This design was run with modified .lib files in place of the original ASAP7 PDK's. Gate delays, capacitances and power were changed (see the excerpt below), so these are not the results of the original ASAP7. The PDK's .lef, .gds and wire RC files are unchanged.

## src/rtl/cpu_pkg.sv

```systemverilog
// Shared definitions for the 4-bit CPU: opcodes, sequencer state encoding and widths.
package cpu_pkg;

    localparam int DATA_W  = 4;
    localparam int INSTR_W = 8;

    localparam logic [3:0] OP_NOP = 4'h0;
    localparam logic [3:0] OP_ADD = 4'h1;
    localparam logic [3:0] OP_SUB = 4'h2;
    localparam logic [3:0] OP_AND = 4'h3;
    localparam logic [3:0] OP_OR  = 4'h4;
    localparam logic [3:0] OP_XOR = 4'h5;
    localparam logic [3:0] OP_MOV = 4'h6;
    localparam logic [3:0] OP_LDI = 4'h7;
    localparam logic [3:0] OP_INC = 4'h8;
    localparam logic [3:0] OP_JMP = 4'h9;
    localparam logic [3:0] OP_JZ  = 4'hA;
    localparam logic [3:0] OP_JNZ = 4'hB;
    localparam logic [3:0] OP_HLT = 4'hF;

    typedef enum logic [2:0] {
        S_FETCH     = 3'd0,
        S_DECODE    = 3'd1,
        S_EXECUTE   = 3'd2,
        S_WRITEBACK = 3'd3,
        S_HALT      = 3'd4
    } state_t;

    function automatic logic writesReg(input logic [3:0] op);
        return (op > OP_NOP) && (op <= OP_INC);
    endfunction

    // MOV and LDI write a register but leave Z/C alone.
    function automatic logic setsFlags(input logic [3:0] op);
        return writesReg(op) && (op != OP_MOV) && (op != OP_LDI);
    endfunction

endpackage

```

## src/rtl/alu4.sv

```systemverilog
// Combinational 4-bit ALU; carry is carry-out for ADD/INC, borrow for SUB, 0 otherwise.
module alu4
    import cpu_pkg::*;
(
    input  logic [DATA_W-1:0] a,
    input  logic [DATA_W-1:0] b,
    input  logic [3:0]        opcode,
    input  logic [1:0]        imm2,
    output logic [DATA_W-1:0] result,
    output logic              carry,
    output logic              zero
);

    logic [DATA_W:0] wide;

    always_comb begin
        wide   = '0;
        result = '0;
        carry  = 1'b0;
        case (opcode)
            OP_ADD: begin
                wide   = {1'b0, a} + {1'b0, b};
                result = wide[DATA_W-1:0];
                carry  = wide[DATA_W];
            end
            OP_SUB: begin
                // Top bit of the widened difference is the borrow.
                wide   = {1'b0, a} - {1'b0, b};
                result = wide[DATA_W-1:0];
                carry  = wide[DATA_W];
            end
            OP_AND: result = a & b;
            OP_OR:  result = a | b;
            OP_XOR: result = a ^ b;
            OP_MOV: result = b;
            OP_LDI: result = {2'b00, imm2};
            OP_INC: begin
                wide   = {1'b0, a} + {{DATA_W{1'b0}}, 1'b1};
                result = wide[DATA_W-1:0];
                carry  = wide[DATA_W];
            end
            default: result = '0;
        endcase
        zero = (result == '0);
    end

endmodule

```

## src/rtl/instr_sequencer.sv

```systemverilog
// Fetch/decode/execute controller for the 4-bit CPU; owns PC, IR, result and Z/C flags.
// Define INSTR_SEQ_STEP_EN to add a 'step' input that holds the FSM in FETCH until sampled high.
//
// state       | meaning
// S_FETCH     | latch instr_in into IR, PC += 1 (waits for step when enabled)
// S_DECODE    | Rd/Rs drive the register file, read data settles
// S_EXECUTE   | ALU result and flags captured, jumps resolved
// S_WRITEBACK | RegWrite high, result written to Rd on the closing edge
// S_HALT      | terminal after HLT, left only by reset
module instr_sequencer
    import cpu_pkg::*;
#(
    parameter int                  PC_WIDTH = 4,
    parameter logic [PC_WIDTH-1:0] RESET_PC = '0
) (
    input  logic                clk,
    input  logic                reset,
`ifdef INSTR_SEQ_STEP_EN
    input  logic                step,
`endif
    output logic [PC_WIDTH-1:0] pc_out,
    input  logic [INSTR_W-1:0]  instr_in,
    output logic [1:0]          Rd,
    output logic [1:0]          Rs,
    input  logic [DATA_W-1:0]   ReadData1,
    input  logic [DATA_W-1:0]   ReadData2,
    output logic                RegWrite,
    output logic [DATA_W-1:0]   WriteData,
    output logic                zero_flag,
    output logic                carry_flag,
    output logic                halted
);

    localparam int TGT_W = (PC_WIDTH < 4) ? PC_WIDTH : 4;

    state_t              state, nextState;
    logic [PC_WIDTH-1:0] pc, jumpTarget;
    logic [INSTR_W-1:0]  ir;
    logic [DATA_W-1:0]   result, aluResult;
    logic [3:0]          opcode;
    logic                aluCarry, aluZero;
    logic                zFlag, cFlag, regWriteQ, haltedQ;
    logic                advance, loadIr, jumpTaken;

`ifdef INSTR_SEQ_STEP_EN
    assign advance = step;
`else
    assign advance = 1'b1;
`endif

    assign opcode     = ir[7:4];
    assign jumpTarget = PC_WIDTH'(ir[TGT_W-1:0]);

    alu4 uAlu (
        .a      (ReadData1),
        .b      (ReadData2),
        .opcode (opcode),
        .imm2   (ir[1:0]),
        .result (aluResult),
        .carry  (aluCarry),
        .zero   (aluZero)
    );

    always_ff @(posedge clk) begin
        if (reset) state <= S_FETCH;
        else       state <= nextState;
    end

    always_comb begin
        nextState = state;
        loadIr    = 1'b0;
        jumpTaken = 1'b0;
        case (state)
            S_FETCH: begin
                if (advance) begin
                    loadIr    = 1'b1;
                    nextState = S_DECODE;
                end
            end
            S_DECODE: nextState = S_EXECUTE;
            S_EXECUTE: begin
                if (writesReg(opcode))    nextState = S_WRITEBACK;
                else if (opcode == OP_HLT) nextState = S_HALT;
                else                       nextState = S_FETCH;
                case (opcode)
                    OP_JMP:  jumpTaken = 1'b1;
                    OP_JZ:   jumpTaken = zFlag;
                    OP_JNZ:  jumpTaken = ~zFlag;
                    default: jumpTaken = 1'b0;
                endcase
            end
            S_WRITEBACK: nextState = S_FETCH;
            S_HALT:      nextState = S_HALT;
            default:     nextState = S_FETCH;
        endcase
    end

    always_ff @(posedge clk) begin
        if (reset) begin
            pc        <= RESET_PC;
            ir        <= '0;
            result    <= '0;
            zFlag     <= 1'b0;
            cFlag     <= 1'b0;
            regWriteQ <= 1'b0;
            haltedQ   <= 1'b0;
        end else begin
            regWriteQ <= (nextState == S_WRITEBACK);
            haltedQ   <= (nextState == S_HALT);
            if (loadIr) begin
                ir <= instr_in;
                pc <= pc + PC_WIDTH'(1);
            end
            if (state == S_EXECUTE) begin
                result <= aluResult;
                if (setsFlags(opcode)) begin
                    zFlag <= aluZero;
                    cFlag <= aluCarry;
                end
                if (jumpTaken) pc <= jumpTarget;
            end
        end
    end

    // Masking with reset drops a write that is pending when reset hits WRITEBACK.
    assign RegWrite   = regWriteQ & ~reset;
    assign pc_out     = pc;
    assign Rd         = ir[3:2];
    assign Rs         = ir[1:0];
    assign WriteData  = result;
    assign zero_flag  = zFlag;
    assign carry_flag = cFlag;
    assign halted     = haltedQ;

endmodule
```

## config.mk

```make
export PLATFORM = asap7
export DESIGN_NAME = instr_sequencer
export DESIGN_NICKNAME = d
export VERILOG_FILES = /design/src/rtl/cpu_pkg.sv /design/src/rtl/alu4.sv /design/src/rtl/instr_sequencer.sv
export SDC_FILE = /design/constraint.sdc
export NUM_CORES = 1
export LEC_CHECK = 0
export ABC_AREA = 1
export BC_NLDM_LIB_FILES = /design/modified/asap7sc7p5t_AO_RVT_FF_nldm_211120.lib /design/modified/asap7sc7p5t_INVBUF_RVT_FF_nldm_220122.lib /design/modified/asap7sc7p5t_OA_RVT_FF_nldm_211120.lib /design/modified/asap7sc7p5t_SIMPLE_RVT_FF_nldm_211120.lib /design/modified/asap7sc7p5t_SEQ_RVT_FF_nldm_220123.lib
export BUFFER_PORTS_ARGS = -buffer_cell BUFx2_ASAP7_75t_R
export CAP_MARGIN = 20
export CORE_ASPECT_RATIO = 0.9
export CORE_UTILIZATION = 55
export CORNER = BC
export DETAILED_ROUTE_END_ITERATION = 8
export PLACE_DENSITY = 0.84
export SLEW_MARGIN = 20
export SYNTH_ARGS = -nofsm -noshare
export SYNTH_HDL_FRONTEND = slang
export SYNTH_SLANG_ARGS = --single-unit
```

## constraint.sdc

```tcl
# times in ps, capacitances in fF
create_clock -name clk -period 440 [get_ports clk]
set_input_delay 66 -clock clk [delete_from_list [all_inputs] [get_ports clk]]
set_output_delay 66 -clock clk [all_outputs]
set_load 10 [all_outputs]
```

## asap7_excerpts/config.mk

```make
# From asap7/config.mk (excerpt)
# The design's config.mk overrides what is set with ?=.
export DONT_USE_CELLS          = *x1p*_ASAP7* *xp*_ASAP7*
export DONT_USE_CELLS          += SDF* ICG*
export IO_PLACER_H             ?= M4
export IO_PLACER_V             ?= M5
export MIN_ROUTING_LAYER       ?= M2
export MIN_CLK_ROUTING_LAYER   ?= M4
export MAX_ROUTING_LAYER       ?= M7
```

## asap7_excerpts/tech.lef

```lef
# From asap7/lef/asap7_tech_1x_201209.lef (excerpt)
LAYER M2
  TYPE ROUTING ;
  DIRECTION HORIZONTAL ;
  WIDTH 0.018 ;
  PITCH 0.045 0.036 ;
END M2
LAYER M3
  TYPE ROUTING ;
  DIRECTION VERTICAL ;
  PITCH 0.036 ;
  WIDTH 0.018 ;
END M3
LAYER M4
  TYPE ROUTING ;
  DIRECTION HORIZONTAL ;
  PITCH 0.048 ;
  WIDTH 0.024 ;
END M4
LAYER M5
  TYPE ROUTING ;
  DIRECTION VERTICAL ;
  PITCH 0.048 ;
  WIDTH 0.024 ;
END M5
LAYER M6
  TYPE ROUTING ;
  DIRECTION HORIZONTAL ;
  PITCH 0.064 ;
  WIDTH 0.032 ;
END M6
LAYER M7
  TYPE ROUTING ;
  DIRECTION VERTICAL ;
  PITCH 0.064 ;
  WIDTH 0.032 ;
  TYPE ROUTING ;
  DIRECTION VERTICAL ;
END M7
# From asap7/lef/asap7sc7p5t_28_R_1x_220121a.lef (excerpt)
SITE asap7sc7p5t
  CLASS CORE ;
  SIZE 0.054 BY 0.270 ;
END asap7sc7p5t
```

## asap7_excerpts/setRC.tcl

```tcl
# From asap7/setRC.tcl (excerpt)
# kohm/um and fF/um, for estimates until the routed wires are extracted.
set_layer_rc -layer M2 -resistance 4.62311E-02 -capacitance 1.84542E-01
set_layer_rc -layer M3 -resistance 3.63251E-02 -capacitance 1.53955E-01
set_layer_rc -layer M4 -resistance 2.03083E-02 -capacitance 1.89434E-01
set_layer_rc -layer M5 -resistance 1.93005E-02 -capacitance 1.71593E-01
set_layer_rc -layer M6 -resistance 1.18619E-02 -capacitance 1.76146E-01
set_layer_rc -layer M7 -resistance 1.25311E-02 -capacitance 1.47030E-01
set_wire_rc -signal -resistance 3.23151E-02 -capacitance 1.73323E-01
set_wire_rc -clock -resistance 5.13971E-02 -capacitance 1.44549E-01
```

## asap7_excerpts/modified/cells.lib

```liberty
/* modified .lib (not the original values) */
/* Excerpt of the modified library that the flow read. Cells: for some kinds of gate, the type with
   the most total area after synthesis of run 1. Some cells of the worst setup path after synthesis
   of run 1 are included. Some of that path's arcs have their delay table, with only the index
   points near the path's slews and loads. Of an arc's conditions, only those that set its delay on
   the path are kept. Further tables are examples, with their first few index points only. All files
   have the units and conditions of the first. Other cells, attributes and tables are omitted. */
/* /design/modified/asap7sc7p5t_AO_RVT_FF_nldm_211120.lib (modified) */
library (asap7sc7p5t_AO_RVT_FF_nldm_211120) {
  delay_model : table_lookup;
  capacitive_load_unit (1,ff);
  leakage_power_unit : "1pW";
  time_unit : "1ps";
  voltage_unit : "1V";
  nom_voltage : 0.77;
  lu_table_template (delay_template_7x7_x1) {
    variable_1 : input_net_transition;
    variable_2 : total_output_net_capacitance;
  }
  cell (AO21x1_ASAP7_75t_R) {
    area : 0.08748;
    leakage_power () {
      value : 130.404;
    }
    pin (Y) {
      direction : output;
      function : "(A1 * A2) + (B)";
    }
    pin (A1) {
      direction : input;
      capacitance : 0.632408;
    }
    pin (A2) {
      direction : input;
      capacitance : 0.646856;
    }
    pin (B) {
      direction : input;
      capacitance : 0.647152;
    }
  }
  cell (AOI21x1_ASAP7_75t_R) {
    area : 0.11664;
    pin (Y) {
      direction : output;
      function : "(!A1 * !B) + (!A2 * !B)";
      timing () {
        related_pin : "A2";
        timing_sense : negative_unate;
        timing_type : combinational;
        cell_fall (delay_template_7x7_x1) {
          index_1 ("10, 20");
          index_2 ("0.36, 0.72");
          values ( \
            "6.02952, 6.85984", \
            "7.2059, 8.17443" \
          );
        }
      }
    }
    pin (A1) {
      direction : input;
      capacitance : 1.26459;
    }
    pin (A2) {
      direction : input;
      capacitance : 1.11157;
    }
    pin (B) {
      direction : input;
      capacitance : 1.26645;
    }
  }
}
/* /design/modified/asap7sc7p5t_INVBUF_RVT_FF_nldm_220122.lib (modified) */
library (asap7sc7p5t_INVBUF_RVT_FF_nldm_211120) {
  lu_table_template (delay_template_7x7_x1) {
    variable_1 : input_net_transition;
    variable_2 : total_output_net_capacitance;
  }
  cell (BUFx2_ASAP7_75t_R) {
    area : 0.0729;
    leakage_power () {
      value : 134.817;
    }
    pin (Y) {
      direction : output;
      function : "A";
    }
    pin (A) {
      direction : input;
      capacitance : 0.790548;
    }
  }
  cell (BUFx4f_ASAP7_75t_R) {
    area : 0.11664;
    pin (Y) {
      direction : output;
      function : "A";
      timing () {
        related_pin : "A";
        timing_sense : positive_unate;
        timing_type : combinational;
        cell_rise (delay_template_7x7_x1) {
          index_1 ("5, 10, 20");
          index_2 ("5.76, 11.52");
          values ( \
            "13.648, 17.4466", \
            "15.039, 18.8655", \
            "17.498, 21.3076" \
          );
        }
      }
    }
    pin (A) {
      direction : input;
      capacitance : 1.49323;
    }
  }
  cell (INVx1_ASAP7_75t_R) {
    area : 0.04374;
    leakage_power () {
      value : 35.8778;
    }
    pin (Y) {
      direction : output;
      function : "!A";
      timing () {
        related_pin : "A";
        timing_sense : negative_unate;
        timing_type : combinational;
        cell_fall (delay_template_7x7_x1) {
          index_1 ("10, 20, 40, 80");
          index_2 ("1.44, 2.88, 5.76");
          values ( \
            "5.7938, 8.29988, 13.1215", \
            "7.41695, 10.482, 15.5119", \
            "9.50219, 13.6468, 19.8924", \
            "12.0632, 17.5353, 26.0076" \
          );
        }
      }
    }
    pin (A) {
      direction : input;
      capacitance : 0.772599;
    }
  }
}
/* /design/modified/asap7sc7p5t_OA_RVT_FF_nldm_211120.lib (modified) */
library (asap7sc7p5t_OA_RVT_FF_nldm_211120) {
  lu_table_template (delay_template_7x7_x1) {
    variable_1 : input_net_transition;
    variable_2 : total_output_net_capacitance;
  }
  power_lut_template (power_template_7x7_x1) {
    variable_1 : input_transition_time;
    variable_2 : total_output_net_capacitance;
  }
  cell (OA21x2_ASAP7_75t_R) {
    area : 0.10206;
    leakage_power () {
      value : 156.279;
    }
    pin (Y) {
      direction : output;
      function : "(A1 * B) + (A2 * B)";
      internal_power () {
        related_pin : "B";
        when : "(!A1 * A2)";
        rise_power (power_template_7x7_x1) {
          index_1 ("5, 10, 20");
          index_2 ("1.44, 2.88, 5.76");
          values ( \
            "0.2211, 0.231332, 0.242734", \
            "0.215092, 0.224645, 0.236653", \
            "0.210249, 0.217085, 0.221296" \
          );
        }
      }
    }
    pin (A1) {
      direction : input;
      capacitance : 0.884251;
    }
    pin (A2) {
      direction : input;
      capacitance : 0.927341;
    }
    pin (B) {
      direction : input;
      capacitance : 0.909939;
    }
  }
  cell (OA22x2_ASAP7_75t_R) {
    area : 0.1458;
    pin (Y) {
      direction : output;
      function : "(A1 * B1) + (A1 * B2) + (A2 * B1) + (A2 * B2)";
      timing () {
        related_pin : "A1";
        timing_sense : positive_unate;
        timing_type : combinational;
        when : "(!A2 * B1 * !B2)";
        cell_fall (delay_template_7x7_x1) {
          index_1 ("10, 20, 40");
          index_2 ("1.44, 2.88");
          values ( \
            "12.1599, 13.8562", \
            "13.6029, 15.297", \
            "15.9258, 17.6749" \
          );
        }
      }
    }
    pin (A1) {
      direction : input;
      capacitance : 0.873464;
    }
    pin (A2) {
      direction : input;
      capacitance : 0.928915;
    }
    pin (B1) {
      direction : input;
      capacitance : 0.80538;
    }
    pin (B2) {
      direction : input;
      capacitance : 0.884035;
    }
  }
}
/* /design/modified/asap7sc7p5t_SIMPLE_RVT_FF_nldm_211120.lib (modified) */
library (asap7sc7p5t_SIMPLE_RVT_FF_nldm_250407) {
  lu_table_template (delay_template_7x7) {
    variable_1 : input_net_transition;
    variable_2 : total_output_net_capacitance;
  }
  power_lut_template (power_template_7x7) {
    variable_1 : input_transition_time;
    variable_2 : total_output_net_capacitance;
  }
  cell (AND2x2_ASAP7_75t_R) {
    area : 0.08748;
    cell_leakage_power : 103.27;
    leakage_power () {
      value : 103.27;
    }
    pin (Y) {
      direction : output;
      function : "(A * B)";
      timing () {
        related_pin : "A";
        timing_sense : positive_unate;
        timing_type : combinational;
        cell_rise (delay_template_7x7) {
          index_1 ("5, 10, 20");
          index_2 ("1.44, 2.88");
          values ( \
            "12.6074, 14.7662", \
            "13.4489, 15.6056", \
            "14.9508, 17.1189" \
          );
        }
      }
    }
    pin (A) {
      direction : input;
      capacitance : 0.780427;
    }
    pin (B) {
      direction : input;
      capacitance : 0.796275;
    }
  }
  cell (FAx1_ASAP7_75t_R) {
    area : 0.20412;
    cell_leakage_power : 143.976;
    leakage_power () {
      value : 143.976;
    }
    pin (CON) {
      direction : output;
      function : "(!A * !B) + (!A * !CI) + (!B * !CI)";
    }
    pin (SN) {
      direction : output;
      function : "(A * B * !CI) + (A * !B * CI) + (!A * B * CI) + (!A * !B * !CI)";
      timing () {
        related_pin : "CI";
        timing_sense : non_unate;
        timing_type : combinational;
        cell_fall (delay_template_7x7) {
          index_1 ("20, 40");
          index_2 ("0.72, 1.44");
          values ( \
            "31.4419, 40.999", \
            "36.82, 46.9728" \
          );
        }
      }
    }
    pin (A) {
      direction : input;
      capacitance : 2.04328;
    }
    pin (B) {
      direction : input;
      capacitance : 2.24198;
    }
    pin (CI) {
      direction : input;
      capacitance : 1.65129;
    }
  }
  cell (NAND2x1_ASAP7_75t_R) {
    area : 0.08748;
    cell_leakage_power : 67.181;
    leakage_power () {
      value : 67.181;
    }
    pin (Y) {
      direction : output;
      function : "(!A) + (!B)";
      timing () {
        related_pin : "A";
        timing_sense : negative_unate;
        timing_type : combinational;
        cell_rise (delay_template_7x7) {
          index_1 ("5, 10");
          index_2 ("0.72, 1.44, 2.88");
          values ( \
            "5.27336, 6.6349, 9.28152", \
            "6.38791, 7.75758, 10.4222" \
          );
        }
      }
      internal_power () {
        related_pin : "B";
        rise_power (power_template_7x7) {
          index_1 ("5, 10");
          index_2 ("0.72, 1.44, 2.88");
          values ( \
            "0.199424, 0.218035, 0.235063", \
            "0.181886, 0.198033, 0.216814" \
          );
        }
      }
    }
    pin (A) {
      direction : input;
      capacitance : 1.13293;
    }
    pin (B) {
      direction : input;
      capacitance : 1.13458;
    }
  }
  cell (NAND3x1_ASAP7_75t_R) {
    area : 0.16038;
    pin (Y) {
      direction : output;
      function : "(!A) + (!B) + (!C)";
      timing () {
        related_pin : "A";
        timing_sense : negative_unate;
        timing_type : combinational;
        cell_rise (delay_template_7x7) {
          index_1 ("5, 10, 20");
          index_2 ("1.44, 2.88, 5.76");
          values ( \
            "6.31498, 9.08915, 14.3939", \
            "7.36732, 10.1437, 15.495", \
            "9.42949, 12.3823, 17.7475" \
          );
        }
      }
    }
    pin (A) {
      direction : input;
      capacitance : 1.49171;
    }
    pin (B) {
      direction : input;
      capacitance : 1.45106;
    }
    pin (C) {
      direction : input;
      capacitance : 1.40008;
    }
  }
  cell (NOR2x1_ASAP7_75t_R) {
    area : 0.08748;
    cell_leakage_power : 69.2681;
    leakage_power () {
      value : 69.2681;
    }
    pin (Y) {
      direction : output;
      function : "(!A * !B)";
      timing () {
        related_pin : "A";
        timing_sense : negative_unate;
        timing_type : combinational;
        cell_rise (delay_template_7x7) {
          index_1 ("5, 10");
          index_2 ("0.72, 1.44");
          values ( \
            "6.79579, 8.68784", \
            "8.01646, 9.9689" \
          );
        }
      }
    }
    pin (A) {
      direction : input;
      capacitance : 1.45985;
    }
    pin (B) {
      direction : input;
      capacitance : 1.47961;
    }
  }
  cell (OR4x1_ASAP7_75t_R) {
    area : 0.10206;
    cell_leakage_power : 69.6559;
    leakage_power () {
      value : 69.6559;
    }
    pin (Y) {
      direction : output;
      function : "(A) + (B) + (C) + (D)";
      timing () {
        related_pin : "A";
        timing_sense : positive_unate;
        timing_type : combinational;
        cell_rise (delay_template_7x7) {
          index_1 ("5, 10, 20");
          index_2 ("0.72, 1.44, 2.88");
          values ( \
            "11.7808, 14.2133, 18.7751", \
            "13.4641, 15.8995, 20.4746", \
            "15.7845, 18.2684, 22.8825" \
          );
        }
      }
    }
    pin (A) {
      direction : input;
      capacitance : 0.926271;
    }
    pin (B) {
      direction : input;
      capacitance : 0.865239;
    }
    pin (C) {
      direction : input;
      capacitance : 0.863391;
    }
    pin (D) {
      direction : input;
      capacitance : 0.888925;
    }
  }
  cell (XOR2x2_ASAP7_75t_R) {
    area : 0.16038;
    cell_leakage_power : 260.238;
    leakage_power () {
      value : 260.238;
    }
    pin (Y) {
      direction : output;
      function : "(A * !B) + (!A * B)";
      timing () {
        related_pin : "A";
        timing_sense : non_unate;
        timing_type : combinational;
        cell_rise (delay_template_7x7) {
          index_1 ("5, 10, 20");
          index_2 ("1.44, 2.88, 5.76");
          values ( \
            "23.0015, 25.5757, 29.9579", \
            "24.4626, 27.0409, 31.4222", \
            "27.0036, 29.5841, 33.9682" \
          );
        }
      }
    }
    pin (A) {
      direction : input;
      capacitance : 1.24478;
    }
    pin (B) {
      direction : input;
      capacitance : 1.35217;
    }
  }
}
/* /design/modified/asap7sc7p5t_SEQ_RVT_FF_nldm_220123.lib (modified) */
library (asap7sc7p5t_SEQ_RVT_FF_nldm_220123) {
  lu_table_template (delay_template_7x7) {
    variable_1 : input_net_transition;
    variable_2 : total_output_net_capacitance;
  }
  power_lut_template (passive_power_template_7x1) {
    variable_1 : input_transition_time;
  }
  cell (DFFHQNx1_ASAP7_75t_R) {
    area : 0.2916;
    leakage_power () {
      value : 125.079;
    }
    pin (QN) {
      direction : output;
      function : "IQN";
      timing () {
        related_pin : "CLK";
        timing_sense : non_unate;
        timing_type : rising_edge;
        cell_rise (delay_template_7x7) {
          index_1 ("5, 10");
          index_2 ("0.72, 1.44");
          values ( \
            "20.5905, 22.6226", \
            "21.55, 23.5578" \
          );
        }
      }
    }
    pin (CLK) {
      direction : input;
      capacitance : 0.51679;
      internal_power () {
        when : "(!D * !QN)";
        fall_power (passive_power_template_7x1) {
          index_1 ("5, 10, 20");
          values ( \
            "0.832129, 0.825412, 0.819434" \
          );
        }
      }
    }
    pin (D) {
      direction : input;
      capacitance : 0.615136;
    }
    ff (IQN,IQNN) {
      clocked_on : "CLK";
      next_state : "!D";
    }
  }
}
```

(results with the modified .lib)
==> After elaboration in Yosys (flattened, before gate mapping) <==
Cells that the tools add are included.
{ "classes": {"n_addsub": 4, "order_cmp": 2, "eq_ne": 19, "mux": 11, "bitwise_logic": 6, "n_reduce_logical": 6} }
{ "op_table": {"columns": ["cell", "n"], "rows": [
  ["4-bit case mux with 8 select lines", 1],
  ["4-bit == test, second input constant", 5],
  ["4-bit by 3-bit == test with 1-bit output, second input constant", 4],
  ["4-bit 2-to-1 mux", 3],
  ["3-bit case mux with 4 select lines", 1],
  ["4-bit by 2-bit == test with 1-bit output, second input constant", 2],
  ["4-bit by 3-bit inequality test with 1-bit output, second input constant", 2],
  ["3-bit by 2-bit == test with 1-bit output, second input constant", 2],
  ["3-bit == test, second input constant", 2],
  ["3-bit 2-to-1 mux", 2],
  ["1-bit case mux with 3 select lines", 2],
  ["4-bit by 1-bit adder with 5-bit output, second input constant", 1],
  ["4-bit by 4-bit adder with 5-bit output", 1],
  ["4-bit by 4-bit subtractor with 5-bit output", 1],
  ["4-bit by 1-bit adder with 4-bit output, second input constant", 1],
  ["4-bit bitwise AND", 1],
  ["4-bit by 1-bit == test with 1-bit output, second input constant", 1],
  ["4-bit by 1-bit > comparator with 1-bit output, second input constant", 1],
  ["4-bit less-or-equal comparator, second input constant", 1],
  ["4-bit zero test", 1],
  ["4-bit OR", 1],
  ["4-bit bitwise XOR", 1],
  ["3-bit by 1-bit == test with 1-bit output, second input constant", 1],
  ["1-bit logical AND", 3],
  ["5 further kinds", 7]
]} }
{ "word_totals": {"ff_bits": 23, "inputBits": 18, "out_inout_bits": 16, "elab_cells": 56} }

==> Longest topological paths before layout <==
Gate-level depths: netlist of run 1.
{ "logic_depth": {"word_depth": 5, "mapped_depth": 13, "mapped_depth_nobuf": 12} }

==> Modules after synthesis <==
Synthesis of run 1 repeated with hierarchy kept, for this count alone.
{ "unflattened": {"cells_unflattened": 279, "area_unflattened_um2": 31.405} }
{ "by_module_without_submodules": {"columns": ["module", "n_inst", "cells_per_inst", "area_per_inst_um2", "seq_area_each_um2"], "rows": [
  ["instr_sequencer", 1, 147, 18.619, 6.415],
  ["alu4", 1, 132, 12.787, 0.000]
]} }

==> Worst setup path before layout of run 1 <==
Ideal clock, no wire load.
{ "synth_path": {"kind": "input to register", "from": "in ReadData1[1]", "to": "reg zFlag (netlist: zero_flag)", "setup_time_ps": 6.1, "arrival_ps": 221.9, "t_required_ps": 433.9, "slack_ps": 212.0, "cell_stages": 13, "path_buffers": 1, "path_cell_list": "BUFx4f -> INVx3 -> FAx1 -> INVx1 -> FAx1 -> FAx1 -> OA22x2 -> NAND3x1 -> INVx2 -> NAND2x1 -> INVx2 -> NAND3x1 -> AOI21x1"} }
{ "synth_between": {"elab_chain_len": 3, "word_cells_on_any_way": 8, "classes_between": "add/sub (3); mux (1); bitwise (3); reduce/logical (1)"} }
{ "synth_rtl": {"columns": ["item", "line_no", "source"], "rows": [
  ["from (decl)", "instr_sequencer.sv:25", "input logic [DATA_W-1:0] ReadData1,"],
  ["4-bit by 1-bit adder with 5-bit output (tied with other cells)", "alu4.sv:38", "wide = {1'b0, a} + {{DATA_W{1'b0}}, 1'b1};"],
  ["4-bit case mux with 8 select lines *", "alu4.sv:20", "case (opcode)"],
  ["4-bit zero test *", "alu4.sv:44", "zero = (result == '0);"],
  ["to (signal assigned)", "instr_sequencer.sv:117", "zFlag <= aluZero;"],
  ["to (decl)", "instr_sequencer.sv:42", "logic zFlag, cFlag, regWriteQ, haltedQ;"]
]} }
Every way passes the cells marked *; elsewhere a longest branch is shown, timed or not.
A chain may end at the register's enable or synchronous reset.

==> Worst setup path after layout of run 1 <==
Same ends and word-level chain as after synthesis.

==> Cells and area after synthesis of run 1, for the excerpt's cell types <==
{ "synth_cell_usage": {"columns": ["lib_cell", "n", "total_area_um2"], "rows": [
  ["DFFHQNx1", 22, 6.415],
  ["NAND2x1", 43, 3.762],
  ["NAND3x1", 20, 3.208],
  ["OA21x2", 20, 2.041],
  ["INVx1", 44, 1.925],
  ["NOR2x1", 13, 1.137],
  ["FAx1", 4, 0.816],
  ["AO21x1", 9, 0.787],
  ["XOR2x2", 4, 0.642],
  ["AOI21x1", 4, 0.467],
  ["BUFx2", 6, 0.437],
  ["OA22x2", 2, 0.292],
  ["BUFx4f", 1, 0.117],
  ["OR4x1", 1, 0.102],
  ["AND2x2", 1, 0.087],
  ["other types (12)", 54, 6.065],
  ["all cells", 248, 28.300]
]} }

==> Cell delays on the worst setup path before layout of run 1 <==
Ideal clock, no wire load.
{ "synth_launch": {"kind": "input to register", "port_arrival_ps": 66.0} }
{ "synth_arcs": {"columns": ["lib_cell", "pins", "edge_in_out", "input_transition_ps", "fanout", "output_load_fF", "arc_delay_ps"], "rows": [
  ["BUFx4f", "A -> Y", "rise -> rise", 0.0, 6, 8.75, 14.2],
  ["INVx3", "A -> Y", "rise -> fall", 15.0, 3, 5.95, 7.6],
  ["FAx1", "A -> CON", "fall -> rise", 9.6, 1, 0.77, 16.0],
  ["INVx1", "A -> Y", "rise -> fall", 27.4, 1, 1.65, 8.7],
  ["FAx1", "CI -> CON", "fall -> rise", 10.6, 1, 1.65, 20.7],
  ["FAx1", "CI -> SN", "rise -> fall", 35.6, 1, 0.87, 37.8],
  ["OA22x2", "A1 -> Y", "fall -> fall", 26.9, 1, 1.49, 14.5],
  ["NAND3x1", "A -> Y", "fall -> rise", 5.8, 1, 1.49, 6.6],
  ["INVx2", "A -> Y", "rise -> fall", 12.8, 1, 1.10, 4.0],
  ["NAND2x1", "A -> Y", "fall -> rise", 4.4, 1, 1.49, 6.6],
  ["INVx2", "A -> Y", "rise -> fall", 9.4, 2, 2.52, 5.1],
  ["NAND3x1", "B -> Y", "fall -> rise", 6.1, 1, 1.11, 7.3],
  ["AOI21x1", "A2 -> Y", "rise -> fall", 11.3, 1, 0.61, 6.8]
]} }
{ "synth_path_end": {"arrival_ps": 221.9, "t_required_ps": 433.9, "slack_ps": 212.0} }

(results with the modified .lib)
==> impl_metrics.toml, run 1 <==
[route]
drc = 0
drtPass1Iterations = 3
viasPerCell = 5.91
drt-initial-drc-count = 21
vias = 1916
wl_per_cell_um = 1.40
postRouteAntennaNets = 0
routed_wl_um = 453

[global_route]
gr-usage-all-layers_pct = 7.09
grt_pass1_wl_um = 770
overflow = 0
grt_pass1_vias = 1878
grt_max_degree = 15

[sta]
period_minus_slack_ps = 211
rsz0062_at_grt = "false"
max_freq_mhz = 4730
skew_ps = 2.49
report.final.slew_viol_count = 0
worst_pin_slew_ps = 66.3
holdWs_ps = 31.4
fin_crit_sh_pct = 48.0
finalSetupTns_ps = 0
finalHoldViolations = 0
finalSetupViolations = 0
slew_headroom_pct = 79.3

[logic_synthesis]
syn-cell-area_um2 = 28.3
syn_avg_cell_area_um2 = 0.114
synth.area.top_cells = "DFFHQNx1, NAND2x1, NAND3x1"
synthTopCellsByCount = "INVx1, NAND2x1, DFFHQNx1, NAND3x1, OA21x2"
ys_warn_count = 1
synth.top_cell.area_share_pct = 22.7
synth.most_common_cell = "INVx1"
synth_cells = 248
synthFlopType = "DFFHQNx1"
synth.ff_latch_count = 22
yosysUniqueCellTypes = 27
yosysTopAreaCell = "DFFHQNx1"
synth-seq-area-share_pct = 22.7
synth_fp_nets = 270
synthArstFlopShare_pct = 0

[worst_setup_path]
path_class = "primary input to flip-flop"
cp.arrival_ps = 237
r2r_end = "pc_out[3]"
start_kind = "primary input"
crit_required_ps = 465
r2r_cells = 8
path_max_fanout = 7
r2r-start = "state[0]"
cp-end-kind = "flip-flop"
r2r_slack_ps = 292

[placed_design]
place_hpwl_um = 395
gp_congestion = 0.515
portBuffers = 33
placed_area_um2 = 31.4

[pwr]
power_uw = 383
internal_power_uw = 187
clkPwrFrac_pct = 7.8
power_density_nw_per_um2 = 12100
switchingPower_uw = 195
seqPwrFrac_pct = 35.0
p_sw_share_pct = 51.0
peakVddDrop_uv = 3100
power_leakage_uw = 0.0223
p_comb_share_pct = 57.1

[clocking]
cts_tree = "built"
clkSinkCount = 22
htreeDepth = 1
cts_setup_buffers = 0
cts_made_buffers = 3
cts_root_buf = "BUFx2"
cts_resized = 0
clk-insertion-delay-late_ps = 33
hold_buffers = 0
clkTransAtPathRegs_ps = 24
clk_path_buf_depth = 2

[layout]
nNetsFinal = 300
finalInstanceArea_um2 = 31.7
drive_above_1_share_pct = 37.3
areaGrowthSynthToFinish_pct = 11.8
antennaDiodeCount = 0

[status]
status = "finished clean"

[run]
max_cap_viol_count = 0

[floorplan]
pin_count = 34
chipHeight_um = 8.81
die_w_um = 9.56
rows = 24
die-area_um2 = 84.2
core_area_um2 = 48.6
initial_core_util_pct = 58.2

[min_path]
holdCritStartpoint = "ir[3]"
hp-class = "flip-flop to flip-flop"
holdPathEnd = "ir[3]"
worstHoldPathCells = 2
-- power groups by stage --
stage / Sequential, uW / Combinational, uW / Clock [uW]
6_report: 134 / 219 / 30.0
5_1_grt: 135 / 227 / 31.7
4_1_cts: 134 / 219 / 30.2
3_5_place_dp: 138 / 219 / 0
3_3_place_gp: 138 / 217 / 0
2_1_floorplan: 136 / 196 / 0
-- cell usage in the layout, fill, tap and decap left out --
master and instances:
NAND2x1 43, AO32x1 1, OA21x2 20, AND2x2 1, OAI21x1 6, DFFHQNx1 22, OAI22x1 5, OA22x2 2
OR4x1 1, AOI21x1 4, NAND2x2 12, INVx2 13, XOR2x2 4, NOR2x2 4, XNOR2x2 2, OA211x2 3
FAx1 4, XOR2x1 1, NAND3x1 20, INVx4 2, BUFx2 36, AO21x1 9, INVx1 44, NOR2x1 13
INVx3 4
-- final cells by class --
| type | instances | area, um^2 |
|---|---|---|
| inverter | 63 | 3.15 |
| fill | 290 | 17.0 |
| multi-input combinational | 155 | 18.1 |
| clock buffer | 3 | 0.219 |
| sequential | 22 | 6.42 |
| timing repair buffer | 33 | 2.41 |
| tap | 48 | 1.40 |
-- sequential cells by signal (all words and copies together), names as in the netlist --
name	cells
zero_flag	1
regWriteQ	1
WriteData	4
carry_flag	1
state	3
pc_out	4
ir	8
-- worst max path at each step --
stage,startpoint,to,slack (ps)
after floorplan,ReadData1[1],zero_flag,212
after global placement,ReadData1[1],zero_flag,194
after detailed placement,ReadData1[1],zero_flag,193
final,ReadData1[1],zero_flag,229
after global routing,ReadData1[1],zero_flag,219
after CTS,ReadData1[0],zero_flag,230
-- kinds of logic after synthesis --
family / count (synthesis) / synth area share, %
adder cells (fa/ha/maj): 4 / 2.89
AND/OR/NAND/NOR: 94 / 37.6
flip-flops: 22 / 22.7
AO/OA/AOI/OAI: 50 / 19.4
buffers and inverters: 71 / 13.5
XOR/XNOR: 7 / 4.02
-- metal layers --
metal  global-route usage, %  vias to the layer above  wire length, um
M5                      2.26                        0               19
M4                      3.15                       18               51
M3                      13.0                       87              205
M2                      16.2                     1008              176
M7                         0                        -                0
M1                         -                      803                -
M6                         0                        0                0
-- worst max-delay path: stages --
cell	delay, ps
BUFx2	23
INVx3	11
FAx1	18
INVx1	9
FAx1	45
NAND3x1	16
NAND3x1	6
INVx1	6
NAND3x1	9
NOR2x1	11
NAND3x1	6
AOI21x1	8
-- per-stage QoR --
stage / utilization, % / setup WS [ps] / std cells
after floorplan: - / 212 / 248
after global placement: 64.6 / 194 / 321
after detailed placement: 64.6 / 193 / 321
after CTS: 65.1 / 230 / 324
after global routing: 65.1 / 219 / 324
final: 65.1 / 229 / 324
No activity file was read; power rests on OpenSTA's default activity.
==> run 2: changes to the inputs <==
Settings changed: ABC_AREA 1 to 0, CORE_UTILIZATION 55 to 51, PLACE_DENSITY 0.84 to 0.83.
Clock period 440 ps to 180 ps, I/O delays scaled along.
(results with the modified .lib)
==> run 2 against run 1 <==
Clock skew increased by 0.12 ps. Via count rose by 0.89%. Register-to-register slack lost 290 ps. Worst setup slack worse by 230 ps. Critical path type is now flip-flop to flip-flop. Die area down 8.4%. Highest routed layer unchanged. Final area decreased by 5.4%.
==> impl_metrics.toml, run 2 <==
[status]
status = "finished clean"

[route]
wl_m4_um = 33
drc = 0
wl_m2_um = 180
postRouteAntennaNets = 0
viasPerCell = 6.34
wl_per_cell_um = 1.44
dr.max_layer_used = "M5"
drtPass1Iterations = 4
drt-initial-drc-count = 68
vias = 1933
m3_length_um = 212
routed_wl_um = 440

[layout]
top_register = "ir"
final_common_cell = "BUFx3"
largest_reg_flops = 8
finalInstanceArea_um2 = 29.9
nNetsFinal = 282
areaGrowthSynthToFinish_pct = 27.7
final_cell_mix = "BUFx3, BUFx2, INVx1, DFFHQNx1, OA211x2"
antennaDiodeCount = 0
final_cells = 305
drive_above_1_share_pct = 51.0
fillers = 243

[logic_synthesis]
synth.ff_latch_count = 22
synth.area.top_cells = "DFFHQNx1, OA211x2, XNOR2x2"
syn_avg_cell_area_um2 = 0.118
synth.most_common_cell = "INVx1"
synthTopCellsByCount = "INVx1, DFFHQNx1, NAND2x1, OA211x2, AO21x1"
yosysTopAreaCell = "DFFHQNx1"
synthFlopType = "DFFHQNx1"
synthArstFlopShare_pct = 0
synth.top_cell.area_share_pct = 27.4
synth-seq-area-share_pct = 27.4
yosysUniqueCellTypes = 31
synth_fp_nets = 221
syn-cell-area_um2 = 23.4
synth_cells = 199
ys_warn_count = 1

[clocking]
clk-insertion-delay-late_ps = 33
clkSinkCount = 22
cts_made_buffers = 3
htreeDepth = 1
cts_tree = "built"
cts_root_buf = "BUFx2"
clkTransAtPathRegs_ps = 25
clk_path_buf_depth = 2

[min_path]
hp-class = "primary input to flip-flop"

[pwr]
power_density_nw_per_um2 = 32200
power_uw = 965
power_leakage_uw = 0.0259
clkPwrFrac_pct = 9.2
p_sw_share_pct = 44.0
switchingPower_uw = 425
internal_power_uw = 540
peakVddDrop_uv = 8030
seqPwrFrac_pct = 35.3
p_comb_share_pct = 55.5

[sta]
fin_crit_sh_pct = 99.5
holdWs_ps = 4.19
period_minus_slack_ps = 179
worst_pin_slew_ps = 49.2
slew_headroom_pct = 84.6
finalSetupTns_ps = 0
report.final.slew_viol_count = 0
max_freq_mhz = 5580
skew_ps = 2.61
finalSetupViolations = 0
finalHoldViolations = 0
rsz0062_at_grt = "true"

[floorplan]
rows = 23
pin_count = 34
chipHeight_um = 8.43
core_area_um2 = 43.9
die_w_um = 9.15
initial_core_util_pct = 53.4
die-area_um2 = 77.1

[global_route]
grt_pass1_vias = 1780
gr-usage-all-layers_pct = 7.38
grt_max_degree = 20
grt_pass1_wl_um = 761
overflow = 0

[placed_design]
gp_congestion = 0.497
portBuffers = 33
placed_cells = 299
placed_area_um2 = 29.2
place_hpwl_um = 366

[worst_setup_path]
cp-end-kind = "flip-flop"
path_max_fanout = 8
start_kind = "flip-flop"
path_class = "flip-flop to flip-flop"
crit_required_ps = 208
cp.arrival_ps = 207

[run]
max_cap_viol_count = 0
## run 2: cell count changes after synthesis, moves of 9 or more
cell / change
NAND2x1: -28
AND4x1: +9
OA211x2: +12
INVx1: -14
INVx2: -10
AND3x1: +9
OA21x2: -11
NAND3x1: -18
NAND2x2: -12
## run 2: path summary, 6_finish.rpt
kind / cells past startpoint / to / slack (ps) / from
setup / recovery: 7 / zero_flag / 0.9 / ir[5]
hold / removal: 2 / state[0] / 4 / reset
setup reg to reg: 7 / zero_flag / 0.9 / ir[5]
hold reg to reg: 3 / zero_flag / 34 / zero_flag
## run 2: logic make-up after synthesis
logic type / synth area share (%)
xor gates and xnor gates: 6.84
and+or+nand+nor: 26.4
buffers and inverters: 12.0
AOI/OAI and AO/OA: 23.9
DFF: 27.4
adders and majority gates: 3.48
## run 2: cell type report
type                       count  area (um^2)  area share (%)
multi-input combinational    130         14.3            47.7
sequential                    22         6.47            21.6
timing repair buffer          69         5.88            19.6
inverter                      34         1.65            5.50
tap                           46         1.34            4.48
clock buffer                   4        0.335            1.12
## run 2: critical path: stages (launching register included)
cell and delay (ps):
DFFHQNx2 35, BUFx6f 17, AO21x1 16, AND4x1 10, AO221x1 20, AO221x1 25, OR5x1 41, OAI21x1 7
## run 2: routing by layer
| metal | vias up | global-route usage [%] |
|---|---|---|
| M3 | 102 | 14.9 |
| M7 | - | 0 |
| M5 | 0 | 2.14 |
| M4 | 18 | 1.66 |
| M1 | 787 | - |
| M6 | 0 | 0 |
| M2 | 1026 | 17.1 |
## run 2: timing repair
item                                   4_1_cts  5_1_grt
endpoints found under the hold margin        0        0
resized for setup                            2        9
setup endpoints to repair                    2        2
hold buffers                                 0        0
pin swaps                                    3        9
setup buffers                                1        1
## run 2: through the flow
stage / setup WS [ps] / util, %
floorplan: -14.2 / -
global placement: -36.6 / 66.4
detailed placement: -38.4 / 66.4
CTS: 0.223 / 67.6
global route: -0.233 / 68.2
finish: 0.865 / 68.2
## run 2: power by group through the flow
stage / clock network [uW] / registers [uW] / logic, uW
5_1_grt: 94.5 / 344 / 555
3_5_place_dp: 0 / 347 / 521
6_report: 88.6 / 341 / 535
2_1_floorplan: 0 / 334 / 434
3_3_place_gp: 0 / 347 / 519
4_1_cts: 89.8 / 339 / 529
==> run 3: changes to the inputs <==
Settings changed: SETUP_SLACK_MARGIN from default to 2.0.
(results with the modified .lib)
==> run 3 against run 2 <==
Non-clock buffer count up 7. Global-route usage up 0.25 points. Highest routed layer unchanged. Register-to-register slack better by 2 ps. Critical path type unchanged. Critical endpoint unchanged.
==> impl_metrics.toml, run 3 (synthesis gave the netlist of run 2 again) <==
[worst_setup_path]
cp.arrival_ps = 207
r2r-start = "ir[4]"
worst_path_max_delay_cell = "DFFHQNx2"
r2r_slack_ps = 2
start_kind = "flip-flop"
cp-end-kind = "flip-flop"
crit_required_ps = 209
path_cells = "AND3x2 > AND2x4 > AO32x1 > OR3x1 > OR5x1 > OAI21x1"
crit_start = "ir[4]"
critPathTopFamily = "simple AND/OR/NAND/NOR gates"
path_max_fanout = 8
slowest_delay_ps = 39
path_buf_inv = 0
path_class = "flip-flop to flip-flop"

[layout]
final_common_cell = "BUFx3"
nNetsFinal = 289
areaGrowthSynthToFinish_pct = 30.7
largest_reg_flops = 8
antennaDiodeCount = 0
post-route-util_pct = 69.7
drive_above_1_share_pct = 52.6
top_register = "ir"
fillers = 215
final_cell_mix = "BUFx3, BUFx2, INVx1, DFFHQNx1, OA211x2"

[sta]
worst_pin_slew_ps = 52.3
skew_ps = 3.47
slew_headroom_pct = 83.7
fin_crit_sh_pct = 98.7
max_freq_mhz = 5630
finalHoldViolations = 0
period_minus_slack_ps = 178
finalSetupViolations = 0
rsz0062_at_grt = "true"
report.final.slew_viol_count = 0
holdWs_ps = 3.35

[clocking]
cts_root_buf = "BUFx2"
clkTransAtPathRegs_ps = 28
cts_made_buffers = 3
hold_buffers = 0
clkSinkCount = 22
htreeDepth = 1
clk_path_buf_depth = 2
cts_tree = "built"
clk-insertion-delay-late_ps = 35

[floorplan]
initial_core_util_pct = 53.4
chipHeight_um = 8.43
core_area_um2 = 43.9
rows = 23
die-area_um2 = 77.1
pin_count = 34
die_w_um = 9.15

[global_route]
overflow = 0
grt_pass1_vias = 1806
grt_max_degree = 20
grt_pass1_wl_um = 779
gr-usage-all-layers_pct = 7.64

[route]
drtPass1Iterations = 2
drt-initial-drc-count = 52
routed_wl_um = 462
viasPerCell = 6.21
wl_per_cell_um = 1.48
vias = 1939
wl_m4_um = 38
wl_m2_um = 173
postRouteAntennaNets = 0
dr.max_layer_used = "M5"
m3_length_um = 235
drc = 0

[placed_design]
place_hpwl_um = 374
gp_congestion = 0.501
portBuffers = 33

[status]
status = "finished clean"

[pwr]
power_density_nw_per_um2 = 32300
peakVddDrop_uv = 8580
power_leakage_uw = 0.0269

[run]
max_cap_viol_count = 0

[min_path]
hp-class = "primary input to flip-flop"
holdCritStartpoint = "reset"
==> run 3: cell count changes in the layout (fill, tap and decap cells not counted) <==
cell	before	now
BUFx5	1	0
NOR2x1	8	7
INVx3	1	2
BUFx6f	4	5
NOR2x2	0	1
BUFx3	35	41
==> run 3: power breakdown <==
| part | total [uW] | switching (uW) | internal, uW |
|---|---|---|---|
| Combinational | 566 | 324 | 242 |
| Clock | 84.1 | 62.2 | 21.9 |
| Sequential | 339 | 53.8 | 285 |
| Total | 989 | 440 | 549 |
==> run 3: per-layer routing <==
| metal | vias to the layer above | GRT usage, % |
|---|---|---|
| M7 | - | 0 |
| M6 | 0 | 0 |
| M5 | 0 | 2.02 |
| M4 | 20 | 1.97 |
| M3 | 101 | 16.3 |
| M2 | 1017 | 16.6 |
| M1 | 801 | - |
==> run 3: worst reg2reg max path: stages (launching register included) <==
cell	delay [ps]
DFFHQNx2	39
AND3x2	19
AND2x4	16
AO32x1	25
OR3x1	28
OR5x1	38
OAI21x1	7
==> run 3: path summary, 6_finish.rpt <==
check        cells after the start        end
max reg2reg                      6  zero_flag
max                              6  zero_flag
min reg2reg                      3  zero_flag
min                              2   state[0]
==> run 3: layout make-up <==
class                           count  area, um^2  area share, %
Multi-Input combinational cell    130        14.3           46.8
Timing Repair Buffer               76        6.55           21.4
Sequential cell                    22        6.47           21.1
Inverter                           34        1.65           5.38
Tap cell                           46        1.34           4.38
Clock buffer                        3       0.219          0.714
Clock inverter                      1      0.0729          0.238
==> run 3: repair_timing <==
item,CTS,global route
resized for setup,6,5
pin swaps,7,10
endpoints found under the hold margin,0,0
setup buffers,4,3
setup endpoints to repair,2,4
==> run 3: through the flow <==
step / TNS [ps] / setup WS, ps / cells / cell area [um^2] / power, uW
4_1_cts: 0 / 1.86 / 309 / 30.2 / 973
3_3_place_gp: -70.3 / -36.1 / 301 / 29.4 / 868
3_5_place_dp: -75.0 / -38.6 / 301 / 29.4 / 872
6_report: 0 / 2.38 / 312 / 30.6 / 989
5_1_grt: -0.133 / -0.133 / 312 / 30.6 / 1020
2_1_floorplan: -26.8 / -14.2 / 199 / 23.6 / 768
